==> config.mk <==
export PLATFORM = asap7
export DESIGN_NAME = ifetch_byte_sequencer
export DESIGN_NICKNAME = d
export VERILOG_FILES = /design/src/rtl/ifetch_byte_sequencer.sv
export SDC_FILE = /design/constraint.sdc
export NUM_CORES = 1
export LEC_CHECK = 0
export BUFFER_PORTS_ARGS = -buffer_cell BUFx3_ASAP7_75t_R
export CAP_MARGIN = 20
export CELL_PAD_IN_SITES_DETAIL_PLACEMENT = 0
export CELL_PAD_IN_SITES_GLOBAL_PLACEMENT = 1
export CORE_UTILIZATION = 45
export CORNER = WC
export CTS_BUF_LIST = BUFx8_ASAP7_75t_R
export CTS_CLUSTER_SIZE = 20
export DETAILED_ROUTE_END_ITERATION = 6
export HOLD_SLACK_MARGIN = 8.0
export PLACE_DENSITY_LB_ADDON = 0.1
export RECOVER_POWER = 50
export SYNTH_ARGS = -nofsm -noshare
export SYNTH_HDL_FRONTEND = slang
export SYNTH_SLANG_ARGS = --single-unit
==> constraint.sdc <==
# times in ps, capacitances in fF
create_clock -name clk -period 398 [get_ports clk]
set_input_delay 0 -clock clk [delete_from_list [all_inputs] [get_ports clk]]
set_output_delay 0 -clock clk [all_outputs]
set_load 5 [all_outputs]
==> src/rtl/ifetch_byte_sequencer.sv <==
// Purpose: byte-serial instruction fetch; packs four ROM bytes into a big-endian word for decode.
// Latency: first word valid on the 4th edge after reset release; one word per 5 cycles with decode always ready.
// Backpressure: a completed word is held (no ROM reads) until instr_ready; a branch redirect flushes at any time.
module ifetch_byte_sequencer #(
    parameter int                    ADDR_WIDTH = 8,
    parameter logic [ADDR_WIDTH-1:0] RESET_PC   = '0
) (
    input  logic                  clk,
    input  logic                  reset,
    output logic [ADDR_WIDTH-1:0] rom_addr,
    input  logic [7:0]            rom_data,
    input  logic                  branch_taken,
    input  logic [ADDR_WIDTH-1:0] branch_target,
    input  logic                  instr_ready,
    output logic                  instr_valid,
    output logic [31:0]           instruction,
    output logic [ADDR_WIDTH-1:0] pc,
    output logic                  misalign
);

    typedef enum logic [0:0] {
        S_FETCH = 1'b0,
        S_HOLD  = 1'b1
    } state_t;

    state_t                state_q;
    logic [ADDR_WIDTH-1:0] fetch_pc_q;
    logic [1:0]            byte_cnt_q;
    logic [23:0]           asm_q;
    logic                  instr_valid_q;
    logic [31:0]           instruction_q;
    logic [ADDR_WIDTH-1:0] pc_q;
    logic                  misalign_q;

    logic [ADDR_WIDTH-1:0] redirect_pc_d;
    logic [ADDR_WIDTH-1:0] next_word_pc_d;
    logic                  misalign_d;

    // Redirect target is forced onto a word boundary; the dropped low bits are reported as misalign.
    always_comb begin
        redirect_pc_d  = {branch_target[ADDR_WIDTH-1:2], 2'b00};
        misalign_d     = (branch_target[1:0] != 2'b00);
        next_word_pc_d = fetch_pc_q + ADDR_WIDTH'(4);
    end

    // ROM address walks the four bytes of the current word; parked on fetch_pc while holding.
    always_comb begin
        if (state_q == S_HOLD) begin
            rom_addr = fetch_pc_q;
        end else begin
            rom_addr = fetch_pc_q + ADDR_WIDTH'(byte_cnt_q);
        end
    end

    // Fetch/hold FSM with assembly and registered outputs; reset, then redirect, take priority.
    always_ff @(posedge clk) begin
        if (reset) begin
            state_q       <= S_FETCH;
            fetch_pc_q    <= RESET_PC;
            byte_cnt_q    <= 2'd0;
            asm_q         <= 24'd0;
            instr_valid_q <= 1'b0;
            instruction_q <= 32'd0;
            pc_q          <= '0;
            misalign_q    <= 1'b0;
        end else begin
            misalign_q <= 1'b0;
            if (branch_taken) begin
                // Any partial or held word is abandoned; a held word that decode
                // accepts on this same edge was already consumed.
                state_q       <= S_FETCH;
                fetch_pc_q    <= redirect_pc_d;
                byte_cnt_q    <= 2'd0;
                instr_valid_q <= 1'b0;
                misalign_q    <= misalign_d;
            end else begin
                case (state_q)
                    S_FETCH: begin
                        case (byte_cnt_q)
                            2'd0: asm_q[23:16] <= rom_data;
                            2'd1: asm_q[15:8]  <= rom_data;
                            2'd2: asm_q[7:0]   <= rom_data;
                            default: begin
                                instruction_q <= {asm_q, rom_data};
                                pc_q          <= fetch_pc_q;
                                instr_valid_q <= 1'b1;
                                fetch_pc_q    <= next_word_pc_d;
                                state_q       <= S_HOLD;
                            end
                        endcase
                        byte_cnt_q <= byte_cnt_q + 2'd1;
                    end
                    default: begin
                        if (instr_ready) begin
                            instr_valid_q <= 1'b0;
                            state_q       <= S_FETCH;
                        end
                    end
                endcase
            end
        end
    end

    assign instr_valid = instr_valid_q;
    assign instruction = instruction_q;
    assign pc          = pc_q;
    assign misalign    = misalign_q;

endmodule

After elaboration in Yosys (flattened, before gate mapping)
Index checks and enable logic that the tools add are counted.
{"block": "word_totals", "ramBits": 0, "mem_count": 0, "out_inout_bits": 50, "regBits": 77, "romBits": 0, "inputBits": 20, "word_cells": 45, "latch_bits": 0}
{"block": "op_classes", "addsub": 3, "n_eq_ne": 6, "shifts": 0, "div_mod_pow": 0, "reduce_logical": 12, "n_mul": 0, "mux": 10, "bitwise_logic": 3, "n_lt_le_gt_ge": 0}
{"operator": "$mux 8", "count": 4}
{"operator": "$reduce_and 3->1", "count": 4}
{"operator": "$add 8x2->8", "count": 1}
{"operator": "$add 8x3->8 const B", "count": 1}
{"operator": "$mux 1", "count": 6}
{"operator": "$reduce_and 2->1", "count": 3}
{"operator": "$ne 2x1->1 const B", "count": 2}
{"operator": "$ne 2x2->1 const B", "count": 2}
{"operator": "$reduce_or 2->1", "count": 2}
{"operator": "$not 1->1", "count": 3}
{"operator": "$reduce_or 3->1", "count": 1}
{"operator": "$add 2x1->2 const B", "count": 1}
{"operator": "$eq 2x1->1 const B", "count": 1}
{"operator": "$eq 2x2->1 const B", "count": 1}
{"operator": "$logic_not 2->1", "count": 1}
{"operator": "$reduce_bool 2->1", "count": 1}

Logic depth before layout (Yosys ltp)
Gate-level depths: netlist of the first run.
{"block": "depth", "ltp_word": 5, "depth_mapped": 8, "depth_no_buf": 4}

Least setup slack after synthesis of the first run
Ideal clock, no wire load.
{"block": "synth_path", "kind": "reg2reg", "start": "register state_q", "end": "register asm_q[12]", "path_buffers": 3, "period_less_slack_ps": 376.7, "required_time_ps": 370.7, "path_stages_with_launch": 8, "slack_ps": 21.3, "setup_ps": 27.3, "arrival_ps": 349.4, "cell_sequence": "DFFHQNx1 > INVx2 > OR4x1 > BUFx3 > BUFx4f > NAND2x1 > OA211x2 > BUFx3"}
{"block": "synth_via", "elab_chain_cells": 2}
{"element": "start, declared", "line": "26", "source": "state_t state_q;"}
{"element": "start signal, assigned", "line": "58", "source": "state_q <= S_FETCH;"}
{"element": "start signal, assigned", "line": "71", "source": "state_q <= S_FETCH;"}
{"element": "start signal, assigned", "line": "88", "source": "state_q <= S_HOLD;"}
{"element": "$not 1->1 (no line)"}
{"element": "$reduce_and 3->1 (no line)"}
{"element": "end signal, assigned", "line": "81", "source": "2'd1: asm_q[15:8] <= rom_data;"}
{"element": "end, declared", "line": "29", "source": "logic [23:0] asm_q;"}
No other way between the ends.
A chain may end at the register's enable or synchronous reset.

Final worst setup path of the first run
{"block": "layout_path", "start": "register byte_cnt_q[0]", "end": "register instruction_q[12], in the netlist instruction[12]"}
{"block": "layout_via", "elab_chain_cells": 4, "word_cells_on_any_way": 6, "classes_between": "2 x eq/ne; 1 x bitwise; 3 x reduce/logical"}
{"element": "start, declared", "line": "28", "source": "logic [1:0] byte_cnt_q;"}
{"element": "start signal, assigned", "line": "91", "source": "byte_cnt_q <= byte_cnt_q + 2'd1;"}
{"element": "$eq 2x1->1, or another cell as far along", "line": "79", "source": "case (byte_cnt_q)"}
{"element": "$reduce_or 3->1 (no line) (*)"}
{"element": "$not 1->1 (no line) (*)"}
{"element": "$reduce_and 3->1 (no line) (*)"}
{"element": "end signal, assigned", "line": "84", "source": "instruction_q <= {asm_q, rom_data};"}
{"element": "end, declared", "line": "31", "source": "logic [31:0] instruction_q;"}
Every way passes the cells marked *; elsewhere a longest branch is shown, timed or not.

==> results.py, run 1 <==
metrics = {
    "clock_tree": {
        "clock_latency_ps": 74,
        "cts_tree": "built",
        "ctsRootBufferMaster": "BUFx8",
        "cts_buffers": 9,
        "h-tree-depth": 3,
        "clk_path_buf_depth": 2,
        "cts_sinks": 73,
        "path_clk_slew_ps": 23,
        "cts_setup_buffers": 0,
    },
    "place": {
        "place_ws_ps": 50.59,
        "io_buffers": 67,
        "routabilityCongestion": 0.5331,
        "dp_hpwl_um": 603.4,
    },
    "synth": {
        "synth_comb_area_leader": "buffers and inverters",
        "netlist_area_um2": 50.24,
        "synthAdderAreaFrac_pct": 0,
        "synthTopCellsByArea": "DFFHQNx1 42%, OA211x2 15%, NAND2x1 9.4%",
        "seq_area_frac_synth_pct": 42.37,
        "syn_inst": 389,
        "synth_largest_area_cell": "DFFHQNx1",
        "synthXorXnorAreaFrac_pct": 0.3192,
        "synth.avg_cell_area_um2": 0.1292,
        "ys_seq_elements": 73,
        "yosys.cell_types.count": 28,
        "synth-compound-area-share_pct": 17.70,
        "yosysTopAreaCellShare_pct": 42.37,
        "ys_warn_count": 1,
        "yosys.area_share.simple_pct": 16.89,
    },
    "global_route": {
        "grt_max_degree": 49,
        "grt_usage_pct": 6.910,
        "grt_first_pass_wirelength_um": 1432,
        "grt_pass1_vias": 2867,
        "grt_overflow": 0,
    },
    "route": {
        "top_layer": "M5",
        "drtIter0Drc": 87,
        "wire_per_inst_um": 1.756,
        "via_count": 3184,
        "route.detailed.drc": 0,
        "wl_m4_um": 55,
        "routed_wl_um": 892,
        "dr_wl_m3_um": 376,
        "via_per_inst": 6.268,
        "first_pass_iters": 3,
        "drt-m2-wl_um": 420,
        "ant_nets": 0,
    },
    "floorplan": {
        "io_pins": 70,
        "die_h_um": 12.57,
        "rows": 38,
        "die_x_um": 12.57,
        "die_area_um2": 157.9,
        "start_util_pct": 46.50,
        "core_area_um2": 108.0,
    },
    "critical_path": {
        "critPathLaunchType": "flop",
        "reg2reg_slack_ps": 34,
        "setup.worst_path.end": "instruction[12]",
        "timing.rr.start": "byte_cnt_q[0]",
        "r2r_end": "instruction[12]",
        "cp.required_ps": 467,
        "critPathCaptureType": "flop",
        "cp.arrival_ps": 433,
        "worstSetupPathType": "flop to flop",
        "reg2reg_depth": 5,
        "crit_fanout": 22,
        "critPathLaunch": "byte_cnt_q[0]",
    },
    "sta": {
        "fmax_mhz": 2750,
        "worst_slack_ps": 34.34,
        "worst_slew_pin_slew_ps": 235.4,
        "hold_viol": 0,
        "slew_headroom_pct": 26.42,
        "setup_viol": 0,
        "final-max-slew-violation-count": 0,
        "fin_crit_ps": 363.7,
        "finalCritPeriodShare_pct": 91.37,
        "clock_skew_ps": 3.912,
        "grt_setup_unrepaired": "no",
        "setup-tns-final_ps": 0,
    },
    "cells_and_area": {
        "n_fill_cell": 611,
        "layout-drive-gt1-share_pct": 50.46,
        "fin_nets": 447,
        "area_growth_pct": 9.256,
        "n_antenna_cell": 0,
    },
    "pwr": {
        "powerDensity_nw_per_um2": 6599,
        "peakVddDrop_uv": 2632,
        "power.leakage_nw": 746.6,
    },
    "worst_hold_path": {
        "hold_path_class": "input port to flop",
    },
    "job": {
        "maxCapViolCount": 0,
    },
    "outcome": {
        "outcome": "finished, final reports clean",
    },
}
[timing repair]
| item | in CTS | in global routing |
|---|---|---|
| resized for setup | 0 | 0 |
| endpoints found under the hold margin | 35 | 0 |
| hold buffers | 37 | 0 |
[state kept, by name (all words and copies together) (netlist names)]
| name | cells |
|---|---|
| instruction | 32 |
| asm_q | 24 |
| fetch_pc_q | 6 |
| pc | 6 |
| byte_cnt_q | 2 |
| instr_valid | 1 |
| misalign | 1 |
| state_q | 1 |
[kinds of logic after synthesis]
group | Yosys count
AO/OA/AOI/OAI | 77
XOR/XNOR | 1
buffers and inverters | 142
flip-flops | 73
other | 1
AND/OR/NAND/NOR | 95
[critical path: stages, from the launching register on]
cell      delay [ps]
DFFHQNx1         104
INVx1             51
AND4x2            78
BUFx6f            50
NAND2x1           17
OA211x2           54
[per-layer routing]
metal | GRT usage [%] | up-vias
M3 | 11.41 | 158
M2 | 17.36 | 1697
M6 | 0 | 0
M5 | 3.155 | 0
M1 | - | 1281
M4 | 2.318 | 48
M7 | 0 | -
[cell usage after synthesis]
master and n:
BUFx3 11, AO21x1 3, INVx5 1, DFFHQNx1 73, OAI21x1 1, BUFx4f 2
INVx2 2, NAND2x1 54, OA211x2 64, NOR2x1 7, XNOR2x2 1, AO32x1 2
TIELOx1 1, BUFx2 53, AND4x1 1, AOI21x1 1, BUFx12f 3, OR2x2 10
BUFx6f 22, INVx1 48, AND4x2 1, OR4x1 5, OA21x2 4, OR5x1 2
AO221x1 2, AND2x2 4, OR3x1 5, AND3x1 6
[worst min path at each step]
stage | startpoint | to | slack [ps] | depth (start not counted)
after floorplan | reset | byte_cnt_q[1] | 20 | 2
after global placement | branch_target[5] | fetch_pc_q[5] | 41 | 2
after detailed placement | branch_target[5] | fetch_pc_q[5] | 42 | 2
after CTS | instr_ready | instr_valid | 9 | 5
after global routing | instr_ready | instr_valid | 11 | 5
final | instr_ready | instr_valid | 10 | 5
[metrics by stage]
step           power, mW  hold slack, ps  instances  util (%)  area (um2)
4_1_cts           0.3649           9.184        508     51.50       55.64
3_3_place_gp      0.2191           41.40        455     46.77       50.53
5_1_grt           0.3724           11.11        508     50.81       54.89
3_5_place_dp      0.2192           41.82        455     46.77       50.53
6_report          0.3622           9.623        508     50.81       54.89
2_1_floorplan     0.2155           19.73        390         -       50.29
[power breakdown]
part	total, mW	internal [mW]	switching [mW]	leakage (nW)
combinational	0.0354	0.0173	0.0176	513
sequential	0.182	0.178	0.00386	189
clock	0.145	0.0829	0.0621	44.2
total	0.362	0.278	0.0835	747
[final cells by class]
| class | instances | area [um2] | share of cell area, % |
|---|---|---|---|
| Clock inverter | 4 | 0.3062 | 0.5578 |
| Tap cell | 76 | 2.216 | 4.037 |
| Clock buffer | 12 | 2.100 | 3.825 |
| Multi-Input combinational cell | 173 | 17.54 | 31.95 |
| Inverter | 51 | 2.289 | 4.170 |
| Tie cell | 2 | 0.08748 | 0.1594 |
| Sequential cell | 73 | 21.29 | 38.78 |
| Timing Repair Buffer | 117 | 9.069 | 16.52 |
[layout by cell type, fill, tap and decap left out]
| master | instances |
|---|---|
| TIELOx1 | 2 |
| DFFHQNx1 | 73 |
| AND4x2 | 1 |
| INVx2 | 1 |
| INVx5 | 1 |
| INVx3 | 1 |
| AOI21x1 | 1 |
| BUFx5 | 1 |
| AND3x1 | 6 |
| XNOR2x2 | 1 |
| AO21x1 | 3 |
| AND2x2 | 4 |
| AO221x1 | 2 |
| OR5x1 | 2 |
| AND4x1 | 1 |
| OAI21x1 | 1 |
| BUFx3 | 24 |
| AO32x1 | 2 |
| INVx1 | 50 |
| INVx4 | 2 |
| BUFx8 | 12 |
| NOR2x1 | 7 |
| OR2x2 | 10 |
| OR3x1 | 5 |
| OA211x2 | 64 |
| BUFx2 | 90 |
| OA21x2 | 4 |
| NAND2x1 | 54 |
| BUFx6f | 2 |
| OR4x1 | 5 |
(Power assumes the default switching activity.)
==> inputs of run 2 (changes only) <==
PLACE_DENSITY_LB_ADDON = 0.25   (was 0.1)
==> run 2 against run 1 <==
Cell area fell by 0.88%. Sequential share of layout area rose by 0.34 points. Final cell count fell by 0.79%. Fmax fell by 4.7%. Register-to-register slack got worse by 18 ps. Clock skew fell by 0.10 ps. Worst setup slack got worse by 18 ps. Sequential cell count did not move. Via count fell by 2.3%.
==> results.py, run 2 (same netlist as run 1, synthesis figures left out) <==
metrics = {
    "outcome": {
        "outcome": "finished, final reports clean",
    },
    "clock_tree": {
        "cts_tree": "built",
        "clock_latency_ps": 74,
        "cts_buffers": 9,
        "h-tree-depth": 3,
        "path_clk_slew_ps": 23,
        "ctsRootBufferMaster": "BUFx8",
        "clk_path_buf_depth": 2,
        "ctsResizeCount": 0,
        "cts_sinks": 73,
    },
    "cells_and_area": {
        "fin_nets": 443,
        "utilization_pct": 50.36,
        "n_antenna_cell": 0,
        "finalNonFillerCells": 504,
        "n_fill_cell": 615,
        "layout-drive-gt1-share_pct": 50.00,
        "final_common_cell": "BUFx2",
        "final_cell_mix": "88 x BUFx2, 73 x DFFHQNx1, 64 x OA211x2",
        "largest_reg_flops": 32,
        "final_cell_area_um2": 54.41,
        "area_growth_pct": 8.299,
    },
    "sta": {
        "slew_headroom_pct": 23.32,
        "hold_slack_ps": 12.28,
        "fmax_mhz": 2621,
        "worst_slew_pin_slew_ps": 245.4,
        "fin_crit_ps": 381.6,
        "worst_slack_ps": 16.41,
        "setup-tns-final_ps": 0,
        "setup_viol": 0,
        "grt_setup_unrepaired": "no",
        "hold_viol": 0,
        "clock_skew_ps": 3.807,
        "final-max-slew-violation-count": 0,
        "finalCritPeriodShare_pct": 95.88,
    },
    "global_route": {
        "grt_max_degree": 50,
        "grt_usage_pct": 6.565,
        "grt_first_pass_wirelength_um": 1373,
        "grt_overflow": 0,
        "grt_pass1_vias": 2905,
    },
    "critical_path": {
        "reg2reg_depth": 5,
        "critPathCaptureType": "flop",
        "timing.rr.start": "byte_cnt_q[1]",
        "worstSetupPathType": "flop to flop",
        "r2r_end": "instruction[11]",
        "critPathLaunchType": "flop",
        "cp.required_ps": 466,
        "reg2reg_slack_ps": 16,
        "cp.arrival_ps": 449,
        "crit_fanout": 49,
    },
    "place": {
        "place_inst": 451,
        "dp_hpwl_um": 561.4,
        "io_buffers": 67,
        "routabilityCongestion": 0.5158,
        "place_ws_ps": 27.98,
        "place_area_um2": 50.13,
    },
    "route": {
        "first_pass_iters": 4,
        "ant_nets": 0,
        "route.detailed.drc": 0,
        "via_per_inst": 6.173,
        "routed_wl_um": 827,
        "wire_per_inst_um": 1.641,
        "via_count": 3111,
        "drtIter0Drc": 122,
    },
    "pwr": {
        "peakVddDrop_uv": 2043,
        "power.leakage_nw": 731.0,
        "powerDensity_nw_per_um2": 6538,
        "p_total_mw": 0.3558,
    },
    "floorplan": {
        "die_h_um": 12.57,
        "io_pins": 70,
        "die_area_um2": 157.9,
        "core_area_um2": 108.0,
        "rows": 38,
        "die_x_um": 12.57,
        "start_util_pct": 46.50,
    },
    "worst_hold_path": {
        "min_to": "instr_valid",
        "hold_depth": 5,
        "hold_path_class": "input port to flop",
        "hp-start": "instr_ready",
    },
    "job": {
        "maxCapViolCount": 0,
    },
}
-- run 2: changes by cell type in the layout (fill, tap and decap cells not counted) --
cell    change
BUFx2       -2
BUFx6f      -1
BUFx8       -1
INVx2       +1
BUFx3       -1
INVx4       -1
INVx5       +1
-- run 2: worst max path at each step --
stage	start	end	slack (ps)	cells past startpoint
2_1_floorplan	state_q	asm_q[12]	21	7
3_3_place_gp	byte_cnt_q[1]	instruction[30]	35	4
3_5_place_dp	byte_cnt_q[1]	instruction[24]	28	5
4_1_cts	byte_cnt_q[1]	instruction[23]	24	5
5_1_grt	byte_cnt_q[1]	instruction[11]	3	5
6_report	byte_cnt_q[1]	instruction[11]	16	5
-- run 2: final cells by class --
cell class                 instances  area (um2)  share of cell area, %
clock buffer                      11       1.925                  3.537
clock inverter                     5      0.3645                 0.6699
inverter                          51       2.304                  4.234
multi-input combinational        173       17.54                  32.23
sequential                        73       21.29                  39.12
tap                               76       2.216                  4.073
tie                                2     0.08748                 0.1608
timing repair buffer             113       8.690                  15.97
-- run 2: metal layers --
layer	vias to the layer above	wire, um	track usage, %
M1	1273	-	-
M2	1629	370	15.98
M3	158	350	11.09
M4	51	61	2.194
M5	0	45	3.282
M6	0	0	0
M7	-	0	0
-- run 2: worst max-delay path, cell delays in order, from the launching register on --
cell	delay [ps]
DFFHQNx1	105
INVx1	47
AND4x2	64
BUFx6f	58
NAND2x1	22
OA211x2	57
-- run 2: power breakdown --
| group | switching [mW] | total, mW | leakage (nW) | internal, mW |
|---|---|---|---|---|
| combinational | 0.0172 | 0.0350 | 500 | 0.0173 |
| sequential | 0.00401 | 0.182 | 189 | 0.178 |
| clock | 0.0618 | 0.139 | 41.6 | 0.0770 |
-- run 2: repair_timing --
action,CTS,global route
endpoints found under the hold margin,35,0
hold buffers,37,0
endpoints found under the setup margin,0,0
setup buffers,0,0
==> inputs of run 3 (changes only) <==
CELL_PAD_IN_SITES_DETAIL_PLACEMENT = 1   (was 0)
==> run 3 against run 2 <==
Register-to-register slack improved by 5 ps. Routed wire length increased by 4.7%. Global-route usage increased by 0.24 points. Cell area decreased by 0.27%. Die area unchanged. Final cell count increased by 0.40%. Largest cell class unchanged.
==> results.py, run 3 (same netlist as run 1, synthesis figures left out) <==
metrics = {
    "critical_path": {
        "critPathSlowestCell": "DFFHQNx1",
        "cp.arrival_ps": 444,
        "path_cells": "INVx2, AND4x2, BUFx6f, NAND2x1, OA211x2",
        "critPathCaptureType": "flop",
        "critPathLaunchType": "flop",
        "worstSetupPathType": "flop to flop",
        "crit_fanout": 49,
        "crit_family": "flip-flops",
        "crit_path_max_incr_delay_ps": 109,
        "cp.required_ps": 466,
        "critPathBufInv": 2,
    },
    "pwr": {
        "powerDensity_nw_per_um2": 6335,
        "p_total_mw": 0.3438,
        "power.leakage_nw": 724.9,
        "peakVddDrop_uv": 2366,
    },
    "clock_tree": {
        "clk_path_buf_depth": 2,
        "ctsRootBufferMaster": "BUFx8",
        "h-tree-depth": 3,
        "cts_tree": "built",
        "ctsResizeCount": 0,
        "cts_sinks": 73,
        "path_clk_slew_ps": 23,
        "clock_latency_ps": 74,
        "cts_buffers": 9,
    },
    "sta": {
        "worst_slew_pin_slew_ps": 245.4,
        "grt_setup_unrepaired": "no",
        "hold_viol": 0,
        "setup_viol": 0,
        "setup-tns-final_ps": 0,
        "finalCritPeriodShare_pct": 94.57,
        "fmax_mhz": 2657,
        "slew_headroom_pct": 23.32,
        "final-max-slew-violation-count": 0,
        "clock_skew_ps": 3.408,
        "fin_crit_ps": 376.4,
    },
    "global_route": {
        "grt_max_degree": 50,
        "grt_pass1_vias": 2983,
        "grt_usage_pct": 6.810,
        "grt_first_pass_wirelength_um": 1442,
        "grt_overflow": 0,
    },
    "cells_and_area": {
        "multi_input_area_um2": 17.54,
        "final_common_cell": "BUFx2",
        "utilization_pct": 50.23,
        "n_antenna_cell": 0,
        "largest_reg_flops": 32,
        "fin_nets": 445,
        "n_fill_cell": 774,
        "final_cell_area_um2": 54.27,
        "regArea_um2": 21.29,
        "layout-drive-gt1-share_pct": 50.23,
        "area_growth_pct": 8.009,
        "final_cell_mix": "92 x BUFx2, 73 x DFFHQNx1, 64 x OA211x2",
    },
    "outcome": {
        "outcome": "finished, final reports clean",
    },
    "route": {
        "wire_per_inst_um": 1.711,
        "first_pass_iters": 3,
        "ant_nets": 0,
        "drtIter0Drc": 100,
        "via_count": 3142,
        "via_per_inst": 6.209,
        "route.detailed.drc": 0,
        "routed_wl_um": 866,
    },
    "worst_hold_path": {
        "hold_path_class": "input port to flop",
    },
    "place": {
        "place_area_um2": 50.13,
        "routabilityCongestion": 0.5158,
        "io_buffers": 67,
        "dp_hpwl_um": 593.7,
    },
    "floorplan": {
        "die_h_um": 12.57,
        "core_area_um2": 108.0,
        "rows": 38,
        "start_util_pct": 46.50,
        "die_x_um": 12.57,
        "io_pins": 70,
        "die_area_um2": 157.9,
    },
    "job": {
        "maxCapViolCount": 0,
    },
}
run 3: changes by cell type in the layout (fill, tap and decap cells not counted):
| cell | change |
|---|---|
| INVx5 | -1 |
| BUFx8 | -2 |
| INVx3 | -1 |
| INVx4 | +1 |
| INVx2 | +3 |
| BUFx3 | -2 |
| BUFx2 | +4 |
run 3: routing by layer:
layer	track usage, %	vias up	wire (um)
M1	-	1277	-
M7	0	-	0
M3	12.26	140	394
M4	2.539	47	54
M2	16.52	1678	386
M5	2.188	0	31
M6	0	0	0
run 3: through the flow:
stage | hold WS, ps | cells | setup WS [ps]
after floorplan | 19.73 | 390 | 21.31
after global placement | 40.73 | 451 | 35.42
after detailed placement | 42.78 | 451 | 26.69
after CTS | 11.08 | 505 | 20.83
after global routing | 15.09 | 506 | 4.581
final | 12.67 | 506 | 21.60
run 3: area by class of cell:
cell class	count	area share, %
Sequential cell	73	39.23
Timing Repair Buffer	115	16.23
Tie cell	2	0.1612
Inverter	51	4.245
Clock inverter	7	0.8329
Tap cell	76	4.084
Multi-Input combinational cell	173	32.32
Clock buffer	9	2.902
run 3: timing repair:
item	CTS	global route
setup endpoints to repair	0	1
setup buffers	0	1
endpoints found under the hold margin	35	0
hold buffers	38	0
run 3: final timing paths:
kind | startpoint | cells after the start | endpoint | slack, ps
max reg2reg | byte_cnt_q[0] | 5 | instruction[11] | 22
min | instr_ready | 5 | instr_valid | 13
min reg2reg | instr_valid | 2 | instr_valid | 98
max | byte_cnt_q[0] | 5 | instruction[11] | 22
run 3: power breakdown:
part           switching, mW  internal [mW]
clock                 0.0621         0.0643
sequential           0.00400          0.178
combinational         0.0175         0.0175
total                 0.0836          0.259
run 3: worst reg2reg max path: stages, from the launching register on:
cell      delay (ps)
DFFHQNx1         109
INVx2             39
AND4x2            62
BUFx6f            58
NAND2x1           45
OA211x2           57
